`src/rtl/hour_ctr_mode.sv`:
```
// hour_ctr_mode
//   Hour-of-day counter. Time is held as a 0-23 count; the display encoding
//   (12-hour or 24-hour) is chosen at run time by mode24 and never alters
//   the count itself. Display digits, AM/PM glyph, pm flag and the
//   day-rollover carry are all registered one edge behind the count.
//
//   Optional feature macro: HR_LZ_BLANK_EN
//     When defined, the tens digit is blanked in 12-hour mode for hours 1-9.
//
// Ports
//   clk, rst  : clock, asynchronous active-high reset
//   cy_in     : hourly carry from the minutes stage (count up)
//   adv_hr    : manual advance (count up)
//   ret_hr    : manual retreat (count down)
//   mode24    : 1 = 24-hour display, 0 = 12-hour display
//   h1, h0    : BCD tens / ones of the displayed hour (h1 may be BLANK_CODE)
//   am_pm     : A_CODE, P_CODE, or BLANK_CODE in 24-hour mode
//   pm        : internal count is 12-23
//   cy_out    : one-cycle day-rollover pulse

module hour_ctr_mode #(
    parameter logic [4:0] RST_HOUR   = 5'd0,
    parameter logic [3:0] A_CODE     = 4'd10,
    parameter logic [3:0] P_CODE     = 4'd11,
    parameter logic [3:0] BLANK_CODE = 4'd15
) (
    input  logic       clk,
    input  logic       rst,
    input  logic       cy_in,
    input  logic       adv_hr,
    input  logic       ret_hr,
    input  logic       mode24,
    output logic [3:0] h1,
    output logic [3:0] h0,
    output logic [3:0] am_pm,
    output logic       pm,
    output logic       cy_out
);

    logic [4:0] hr_q, hr_d;
    logic       wrap_q, wrap_d;
    logic [3:0] h1_q, h1_d;
    logic [3:0] h0_q, h0_d;
    logic [3:0] am_pm_q, am_pm_d;
    logic       pm_q, pm_d;
    logic       cy_out_q, cy_out_d;

    logic       inc, dec;
    logic [4:0] disp;
    logic [4:0] ones;
    logic [3:0] tens;

    // Count update. Opposing requests cancel. Only a minutes-stage carry that
    // wraps 23->0 is a real day rollover; manual wraps are not.
    always_comb begin
        inc    = cy_in | adv_hr;
        dec    = ret_hr;
        hr_d   = hr_q;
        wrap_d = 1'b0;
        if (inc && !dec) begin
            hr_d   = (hr_q == 5'd23) ? 5'd0 : hr_q + 5'd1;
            wrap_d = cy_in && (hr_q == 5'd23);
        end else if (dec && !inc) begin
            hr_d   = (hr_q == 5'd0) ? 5'd23 : hr_q - 5'd1;
        end
    end

    // Display mapping from the current count; the digit registers capture it.
    always_comb begin
        disp = hr_q;
        if (!mode24) begin
            if (hr_q == 5'd0 || hr_q == 5'd12) disp = 5'd12;
            else if (hr_q > 5'd12)             disp = hr_q - 5'd12;
        end

        if (disp >= 5'd20) begin
            tens = 4'd2;
            ones = disp - 5'd20;
        end else if (disp >= 5'd10) begin
            tens = 4'd1;
            ones = disp - 5'd10;
        end else begin
            tens = 4'd0;
            ones = disp;
        end

        h1_d = tens;
`ifdef HR_LZ_BLANK_EN
        if (!mode24 && tens == 4'd0) h1_d = BLANK_CODE;
`else
`endif
        h0_d     = ones[3:0];
        pm_d     = (hr_q >= 5'd12);
        am_pm_d  = mode24 ? BLANK_CODE : (pm_d ? P_CODE : A_CODE);
        cy_out_d = wrap_q;
    end

    // Reset display is the 12-hour midnight glyphs "12 A" whatever the mode.
    always_ff @(posedge clk or posedge rst) begin
        if (rst) begin
            hr_q     <= RST_HOUR;
            wrap_q   <= 1'b0;
            h1_q     <= 4'd1;
            h0_q     <= 4'd2;
            am_pm_q  <= A_CODE;
            pm_q     <= 1'b0;
            cy_out_q <= 1'b0;
        end else begin
            hr_q     <= hr_d;
            wrap_q   <= wrap_d;
            h1_q     <= h1_d;
            h0_q     <= h0_d;
            am_pm_q  <= am_pm_d;
            pm_q     <= pm_d;
            cy_out_q <= cy_out_d;
        end
    end

    assign h1     = h1_q;
    assign h0     = h0_q;
    assign am_pm  = am_pm_q;
    assign pm     = pm_q;
    assign cy_out = cy_out_q;

endmodule

```
`config.mk`:
```
export PLATFORM = ihp-sg13g2
export DESIGN_NAME = hour_ctr_mode
export DESIGN_NICKNAME = d
export VERILOG_FILES = /design/src/rtl/hour_ctr_mode.sv
export SDC_FILE = /design/constraint.sdc
export NUM_CORES = 1
export LEC_CHECK = 0
export ABC_AREA = 0
export BUFFER_PORTS_ARGS = -buffer_cell sg13g2_buf_2
export CAP_MARGIN = 0
export CORE_MARGIN = 20
export CORE_UTILIZATION = 30
export CTS_BUF_LIST = sg13g2_buf_8
export DETAILED_ROUTE_END_ITERATION = 12
export HOLD_SLACK_MARGIN = 0.08
export PLACE_DENSITY_LB_ADDON = 0.05
export SETUP_SLACK_MARGIN = 0.1
export SYNTH_ARGS = -nofsm -noshare
export SYNTH_HDL_FRONTEND = slang
export SYNTH_SLANG_ARGS = --single-unit
```
`constraint.sdc`:
```
create_clock -name clk -period 1.2 [get_ports clk]
set_input_delay 0.18 -clock clk [delete_from_list [all_inputs] [get_ports clk]]
set_output_delay 0.18 -clock clk [all_outputs]
set_load 0.005 [all_outputs]
```
==> results of run 1 <==
cell usage in the layout (no fill, tap or decap), types with 3 or more instances in the layout:
cell type	count
nand2_1	7
a221oi_1	5
buf_8	5
nor2_1	5
xnor2_1	4
o21ai_1	10
nand2b_1	3
and3_1	3
dfrbpq_1	16
inv_1	8
or2_1	6
nor2b_1	4
a22oi_1	3
buf_2	16
buf_1	11
a21oi_1	4
what timing repair did:
item | in CTS | in global routing
hold buffers | 0 | 0
gates resized for setup | 0 | 1
endpoints found under the setup margin | 0 | 1
through the flow:
| step | cell area (um^2) | hold WS (ns) | power (W) |
|---|---|---|---|
| after CTS | 1910 | 0.195 | 0.00231 |
| after detailed placement | 1790 | 0.189 | 0.00185 |
| after global placement | 1790 | 0.186 | 0.00185 |
| after global routing | 1910 | 0.204 | 0.00244 |
| final | 1910 | 0.193 | 0.00229 |
| after floorplan | 1640 | 0.184 | 0.00161 |
registers in the layout, summed over array words and instances, names as in the netlist:
name      flops
h0            4
am_pm         2
pm            1
cy_out_d      1
cy_out        1
hr_q          5
h1            2
report_power, final:
group / switching (W) / internal, W
combinational: 0.000390 / 0.000349
clock: 0.000143 / 0.000306
sequential: 0.000102 / 0.00100
worst register-to-register path, delay by kind of cell, from the launching register on:
family / cells / stage delay, ns
AO/OA/AOI/OAI: 3 / 0.31
buffers and inverters: 1 / 0.18
flip-flops: 1 / 0.24
AND/OR/NAND/NOR: 1 / 0.12
area by class of cell:
class / count / area [um^2]
timing repair buffer: 27 / 225
tie: 4 / 29.0
multi-input combinational: 68 / 709
fill: 324 / 3060
sequential: 16 / 784
clock buffer: 5 / 118
inverter: 8 / 43.5
layer usage:
metal   vias up  routed length (um)  GRT usage  share of wire
Metal5        -                   0          0              0
Metal4        0                  60    0.00152          0.020
Metal3       10                1410     0.0576           0.46
Metal2      346                1600     0.0886           0.52
Metal1      407                   -          -              -
logic make-up (layout without fill, tap and decap cells):
kind of cell    count (synthesis)  in the layout  share of synthesized area
buf+inv                        17             40                     0.0715
xor+xnor                        6              6                     0.0536
flops                          16             16                      0.483
simple gates                   38             38                      0.218
compound gates                 22             22                      0.143
mux                             2              2                     0.0223
other cells                     2              4                    0.00894
worst max-delay path by stage:
| stage | start | endpoint | slack, ns | cells after the start |
|---|---|---|---|---|
| 2_1_floorplan | hr_q[1] | hr_q[3] | 0.38 | 5 |
| 3_3_place_gp | hr_q[1] | h0[1] | 0.28 | 5 |
| 3_5_place_dp | hr_q[4] | h0[1] | 0.23 | 5 |
| 4_1_cts | hr_q[4] | h0[1] | 0.22 | 5 |
| 5_1_grt | hr_q[1] | h0[1] | 0.14 | 5 |
| 6_report | hr_q[1] | h0[1] | 0.23 | 5 |
==> flow_summary.ini, run 1 <==
[outcome]
outcome = finished, final reports clean

[setup_path]
cp_data_required_time_ns = 1.21
endpoint_kind = flop
path_delay_family = compound AO/OA/AOI/OAI gates
path_cells = buf_1 -> nand2_1 -> o21ai_1 -> a221oi_1 -> o21ai_1
r2r_start = hr_q[1]
worst-path-buf-inv = 1
critical_path.most_common_cell = o21ai_1
cpPeakStageDelay_ns = 0.24
cpMaxStageDelayCell = dfrbpq_1
critical_path.max_fanout = 6
r2r-end = h0[1]
worstRegToRegCells = 5
cp-start-kind = flop
critPathKind = reg -> reg
rrSetupSlack_ns = 0.23
arrival_ns = 0.98

[yosys]
synth_warnings = 1
yosysTopAreaCell = dfrbpq_1
yosys_register_bits = 16
synth_cell_types = 26
synth.avg_cell_area_um2 = 15.8
postSynthCellCount = 103
yosysSeqAreaShare = 0.483
synth_area_um2 = 1620
netlist_top_cells_count = dfrbpq_1 (16), o21ai_1 (10), inv_1 (8)
post-synth-top-count-cell = dfrbpq_1
synth_top_area_share = 0.483
synthTopCellsByArea = dfrbpq_1 (48%), o21ai_1 (5.6%), a221oi_1 (4.5%), xnor2_1 (3.6%), or2_1 (3.4%)
synth_ff_type = dfrbpq_1

[timing]
slew_headroom = 0.909
period_needed_ns = 0.972
fin_ws_ns = 0.228
slew_viol_final = 0
hold_violations = 0
setup_viol = 0
period_share = 0.810
tightest_slew_ns = 0.228
rsz0062_at_grt = no
fmax_mhz = 1030
fin_skew_ns = 0.00291
fanout_violations = 0
setup_tns_ns = 0

[routing]
vias = 763
avgViaCountPerCell = 5.96
wl_per_cell_um = 23.9
drtIter0Drc = 41
wl_mm = 3.06
drc = 0
dr.pass1.iters = 4
ant_nets = 0

[placed_design]
placedCellCount = 123
port_buffers = 15
dp_slack_ns = 0.233
globalplace.congestion = 0.490
place_hpwl_mm = 2.37

[clocking]
htreeDepth = 2
cts.sinks = 16
clk_path_buf_depth = 2
cts_tree = done
path_clk_slew_ns = 0.02
cts_setup_buffers = 0
clk-insertion-delay-late_ns = 0.14
numCtsBuffers = 5
cts-root-buf = buf_8

[final_layout]
final_layout_size_suffix_gt1_frac = 0.188
antennaDiodeCount = 0
postLayoutCoreUtil = 0.385
fin_nets = 136
instances_no_fill = 128
syn_to_final_growth_pct = 17.5

[power_and_ir_drop]
leakagePower_nw = 199
power_density_nw_per_um2 = 1200
ir_drop_v = 0.00515

[floorplan]
dieArea_um2 = 12900
io_pins = 20
rows = 18
die_x_um = 114
die_h_um = 114
tap_cells = 0
start_util = 0.327
core-area_um2 = 4960

[global_routing]
grt_pass1_vias = 788
grt.overflow.total = 0
grtUsageTotal = 0.0359
antenna_found_initial = 0
grt_pass1_wl_mm = 4.85
grt_max_degree = 9

[hold_path]
min_from = cy_out_d
hold_end = cy_out
hold_class = reg -> reg
min_path_cells = 0

[flow_run]
drv_cap = 0
Note: power is estimated with default switching activity, not from simulation.
==> run 2, diff against run 1 <==
--- a/config.mk
+++ b/config.mk
@@ -5,7 +5,7 @@
 export SDC_FILE = /design/constraint.sdc
 export NUM_CORES = 1
 export LEC_CHECK = 0
-export ABC_AREA = 0
+export ABC_AREA = 1
 export BUFFER_PORTS_ARGS = -buffer_cell sg13g2_buf_2
 export CAP_MARGIN = 0
 export CORE_MARGIN = 20
==> constraint.sdc (replaced) <==
create_clock -name clk -period 0.8 [get_ports clk]
set_input_delay 0.12 -clock clk [delete_from_list [all_inputs] [get_ports clk]]
set_output_delay 0.12 -clock clk [all_outputs]
set_load 0.005 [all_outputs]
==> run 2 against run 1 <==
Net effect:
- the flow now finishes with violations (negative setup slack)
- combinational power is 140% higher
- synthesized cell count is 1.9% lower
- worst setup slack worse by 0.45 ns
- final cell count grew 27%
- flip-flop and latch count is the same
- fmax shrank 4.5%
- critical path type unchanged
==> flow_summary.ini, run 2 <==
[timing]
tightest_slew_ns = 0.147
fin_skew_ns = 0.00398
hold_violations = 0
period_needed_ns = 1.02
fanout_violations = 0
fmax_mhz = 982
setup_tns_ns = -1.34
period_share = 1.27
rsz0062_at_grt = yes
slew_headroom = 0.941
fin_ws_ns = -0.218
setup_viol = 9
slew_viol_final = 0

[floorplan]
die_h_um = 111
rows = 18
io_pins = 20
core-area_um2 = 4830
start_util = 0.315
die_x_um = 111
tap_cells = 0
dieArea_um2 = 12400

[yosys]
synthSimpleGateAreaFrac = 0.243
synth_cell_types = 21
synthTopCellsByArea = dfrbpq_1 (51%), nand2_2 (5.7%), inv_1 (5.4%), nand3_1 (5.4%), nand2_1 (5.2%)
yosys_register_bits = 16
synth_warnings = 1
post-synth-top-count-cell = dfrbpq_1
synth.avg_cell_area_um2 = 15.1
yosysSeqAreaShare = 0.514
postSynthCellCount = 101
netlist_top_cells_count = dfrbpq_1 (16), inv_1 (15), nand2_1 (11)
synth_comb_area_leader = simple AND/OR/NAND/NOR gates
muxShareOfSynthArea = 0
synth_xor_area_frac = 0.0381
synth_top_area_share = 0.514
yosysTopAreaCell = dfrbpq_1
synth_area_um2 = 1520
synth_ff_type = dfrbpq_1
synth-compound-area-share = 0.118

[final_layout]
final_layout_size_suffix_gt1_frac = 0.374
nFillCells = 319
largest_register_ffs = 5
antennaDiodeCount = 0
final_area_um2 = 2200
regMostFlops = hr_q
syn_to_final_growth_pct = 44.0
final_cell_mix = buf_1 (32), buf_2 (22), nand2_2 (14), inv_1 (12), dfrbpq_1 (12)
final_common_cell = buf_1
fin_nets = 169
instances_no_fill = 163

[clocking]
path_clk_slew_ns = 0.02
cts_tree = done
cts.sinks = 16
cts-root-buf = buf_8
clk_path_buf_depth = 2
htreeDepth = 2
numCtsBuffers = 5
clk-insertion-delay-late_ns = 0.14

[setup_path]
endpoint_kind = flop
arrival_ns = 1.04
critical_path.max_fanout = 3
cp-start-kind = flop
cp_data_required_time_ns = 0.82
critPathKind = reg -> reg

[routing]
dr.pass1.iters = 4
ant_nets = 0
avgViaCountPerCell = 4.83
drc = 0
wl_mm = 2.92
metal3WireLength_mm = 1.33
vias = 787
drt-metal2-wl_mm = 1.56
wl_per_cell_um = 17.9
drtIter0Drc = 37
metal4_length_um = 31

[placed_design]
placedCellCount = 147
place_hpwl_mm = 2.38
port_buffers = 15
placed_area_um2 = 1910
globalplace.congestion = 0.483

[global_routing]
grt_pass1_vias = 844
grt.overflow.total = 0
grt_pass1_wl_mm = 4.93
grtUsageTotal = 0.0371
antenna_found_initial = 0
grt_max_degree = 7

[outcome]
outcome = finished with violations
violations = negative setup slack

[flow_run]
drv_cap = 0

[power_and_ir_drop]
leakagePower_nw = 175
power_density_nw_per_um2 = 1890
ir_drop_v = 0.0131

[hold_path]
hold_class = in -> reg
run 2: area by class of cell:
| cell class | instances | area [um^2] | share of cell area |
|---|---|---|---|
| tie | 4 | 29.0 | 0.0132 |
| clock inverter | 2 | 10.9 | 0.00496 |
| sequential | 16 | 791 | 0.360 |
| inverter | 16 | 102 | 0.0463 |
| timing repair buffer | 57 | 494 | 0.225 |
| clock buffer | 5 | 118 | 0.0537 |
| multi-input combinational | 63 | 651 | 0.297 |
run 2: worst paths after layout:
kind                       cells past startpoint  slack, ns        to  startpoint
max                                            9      -0.22     h0[1]     hr_q[1]
min                                            1       0.09  am_pm[2]      mode24
max reg2reg                                    9      -0.22     h0[1]     hr_q[1]
min reg2reg                                    0       0.19    cy_out    cy_out_d
max in group asynchronous                      3       0.33   hr_q[3]         rst
min in group asynchronous                      2       0.29  am_pm[0]         rst
run 2: layer usage:
layer | GRT usage | vias to the layer above | part of all wire
Metal5 | 0 | - | 0
Metal3 | 0.0593 | 9 | 0.45
Metal2 | 0.0936 | 325 | 0.53
Metal1 | - | 453 | -
Metal4 | 0 | 0 | 0.011
run 2: where the power goes:
part           internal (W)  switching (W)  total (W)
Clock              0.000466       0.000227   0.000693
Sequential          0.00155      0.0000992    0.00165
Combinational      0.000910       0.000902    0.00181
Total               0.00293        0.00123    0.00416
run 2: cell families (layout without fill, tap and decap cells):
kind of cell	Yosys count	after routing
DFF	16	16
xor gates and xnor gates	4	4
buffers and inverters	20	80
AOI/OAI and AO/OA	17	17
other	2	4
and+or+nand+nor	42	42
run 2: repair_timing:
item                       4_1_cts  5_1_grt
pin swaps                        9        6
setup endpoints to repair        9       10
hold buffers                     0        0
setup buffers                    7        2
gates resized for setup          7       17
gates cloned                     0        0
run 2: worst max-delay path: stages, from the launching register on:
cell and delay [ns]:
dfrbpq_2 0.18, nor2_2 0.07, nand3_1 0.14, nand2_2 0.06
nand2_2 0.06, nand2_2 0.03, nand3_1 0.12, nand3_1 0.10
nand2b_1 0.09, nand2_2 0.05
run 2: through the flow:
step | power (W) | utilization | hold slack (ns) | worst slack [ns]
after global placement | 0.00316 | 0.394 | 0.184 | -0.249
after floorplan | 0.00251 | - | 0.152 | -0.189
after global routing | 0.00444 | 0.454 | 0.0847 | -0.305
final | 0.00416 | 0.454 | 0.0902 | -0.218
after detailed placement | 0.00316 | 0.394 | 0.189 | -0.239
after CTS | 0.00399 | 0.435 | 0.0844 | -0.219
==> run 3, diff against run 2 <==
--- a/config.mk
+++ b/config.mk
@@ -7,11 +7,12 @@
 export LEC_CHECK = 0
 export ABC_AREA = 1
 export BUFFER_PORTS_ARGS = -buffer_cell sg13g2_buf_2
-export CAP_MARGIN = 0
-export CORE_MARGIN = 20
+export CAP_MARGIN = 10
+export CORE_MARGIN = 24
 export CORE_UTILIZATION = 30
 export CTS_BUF_LIST = sg13g2_buf_8
 export DETAILED_ROUTE_END_ITERATION = 12
+export GPL_TIMING_DRIVEN = 1
 export HOLD_SLACK_MARGIN = 0.08
 export PLACE_DENSITY_LB_ADDON = 0.05
 export SETUP_SLACK_MARGIN = 0.1
==> run 3 against run 2 <==
Net effect:
- via count increased by 3.6%
- the flow still finishes with violations (negative setup slack)
- critical path type unchanged
- critical path depth grew 1
- clock power about the same
- largest cell class unchanged
==> flow_summary.ini, run 3 (synthesis gave the netlist of run 2 again) <==
[outcome]
outcome = finished with violations
violations = negative setup slack

[routing]
metal4_length_um = 42
drt-metal2-wl_mm = 1.54
dr.pass1.iters = 5
vias = 815
drc = 0
metal3WireLength_mm = 1.51
drtIter0Drc = 47
wl_mm = 3.09
wl_per_cell_um = 18.5
avgViaCountPerCell = 4.88
ant_nets = 0

[final_layout]
final_layout_size_suffix_gt1_frac = 0.275
seqCellArea_um2 = 789
fin_nets = 173
final_cell_mix = buf_1 (43), buf_2 (18), inv_1 (15), dfrbpq_1 (13), nand2_2 (12)
multi_input_area_um2 = 633
nFillCells = 317
syn_to_final_growth_pct = 41.0
final_area_um2 = 2150
largest_register_ffs = 5
antennaDiodeCount = 0
final_common_cell = buf_1
regMostFlops = hr_q
postLayoutCoreUtil = 0.444

[timing]
period_share = 1.33
fin_ws_ns = -0.262
rsz0062_at_grt = yes
setup_viol = 9
tightest_slew_ns = 0.218
period_needed_ns = 1.06
slew_viol_final = 0
fin_skew_ns = 0.00237
fanout_violations = 0
slew_headroom = 0.913
hold_violations = 0
fmax_mhz = 941

[flow_run]
drv_cap = 0

[global_routing]
grt_pass1_wl_mm = 4.89
grt.overflow.total = 0
use_metal4 = 0
grtUsageTotal = 0.0319
metal3_usage = 0.0587
grt_max_degree = 9
grt_pass1_vias = 863
groute.layer.metal2.usage = 0.0697
antenna_found_initial = 0
top_usage_layer = Metal2

[setup_path]
cp_data_required_time_ns = 0.82
rrSetupSlack_ns = -0.26
critPathKind = reg -> reg
worst-path-buf-inv = 0
cpPeakStageDelay_ns = 0.18
cp-start-kind = flop
arrival_ns = 1.08
path_cells = nor2_2 -> nand3_1 -> nand2_2 -> nand2_2 -> nand2_2 -> nand3_1 -> nand3_1 -> nand2_2 -> nand2_1 -> nand2_1
critical_path.max_fanout = 3
endpoint_kind = flop
critical_path.most_common_cell = nand2_2
path_delay_family = simple AND/OR/NAND/NOR gates
cpMaxStageDelayCell = dfrbpq_2

[floorplan]
die_h_um = 119
tap_cells = 0
start_util = 0.315
die_x_um = 119
io_pins = 20
dieArea_um2 = 14200
core-area_um2 = 4830
rows = 18

[clocking]
clk_path_buf_depth = 2
cts_hold_buffers = 0
clk-insertion-delay-late_ns = 0.14
htreeDepth = 2
path_clk_slew_ns = 0.03
numCtsBuffers = 5
cts.sinks = 16
cts_tree = done
cts-root-buf = buf_8

[power_and_ir_drop]
power_density_nw_per_um2 = 1850
leakagePower_nw = 176
power.total_w = 0.00397
ir_drop_v = 0.0183

[hold_path]
hold_class = in -> reg

[placed_design]
place_hpwl_mm = 2.44
globalplace.congestion = 0.478
placed_area_um2 = 1940
dp_slack_ns = -0.215
port_buffers = 15
-- run 3: cell types whose count changed in the layout (fill, tap and decap cells not counted), moves of 2 or more --
| cell | before | now |
|---|---|---|
| buf_1 | 32 | 43 |
| buf_2 | 22 | 18 |
| inv_1 | 12 | 15 |
| a21oi_1 | 4 | 6 |
| a21oi_2 | 3 | 1 |
| buf_8 | 7 | 5 |
| inv_2 | 5 | 3 |
| nand2_1 | 5 | 7 |
| nand2_2 | 14 | 12 |
-- run 3: metal layers --
metal / up-vias / part of all wire
Metal1: 462 / -
Metal3: 9 / 0.49
Metal5: - / 0
Metal2: 344 / 0.50
Metal4: 0 / 0.014
-- run 3: where the power goes --
part / switching [W] / internal, W
clock network: 0.000228 / 0.000467
registers: 0.0000967 / 0.00155
logic: 0.000856 / 0.000770
total: 0.00118 / 0.00278
-- run 3: final timing paths --
| kind | startpoint | end | cells after the start |
|---|---|---|---|
| hold reg to reg | cy_out_d | cy_out | 0 |
| setup / recovery | hr_q[0] | h0[2] | 10 |
| min in group asynchronous | rst | hr_q[0] | 3 |
| setup reg to reg | hr_q[0] | h0[2] | 10 |
| max in group asynchronous | rst | h1[1] | 3 |
| hold / removal | mode24 | am_pm[2] | 2 |
-- run 3: layout make-up --
class / instances / area share
inverters: 16 / 0.0431
tie cells: 4 / 0.0135
flip-flops and latches: 16 / 0.367
repair buffers: 61 / 0.221
clock inverters: 2 / 0.00507
multi-input cells: 63 / 0.295
clock buffers: 5 / 0.0549
-- run 3: repair_timing --
| item | in CTS | in global routing |
|---|---|---|
| setup buffers | 6 | 2 |
| pin swaps | 8 | 8 |
| resized for setup | 5 | 3 |
| endpoints found under the setup margin | 9 | 10 |
-- run 3: stage by stage --
step / instances / hold slack [ns] / TNS (ns)
CTS: 165 / 0.158 / -1.35
global placement: 152 / 0.185 / -1.40
detailed placement: 152 / 0.185 / -1.19
floorplan: 103 / 0.152 / -0.681
global route: 167 / 0.167 / -2.30
finish: 167 / 0.161 / -1.59
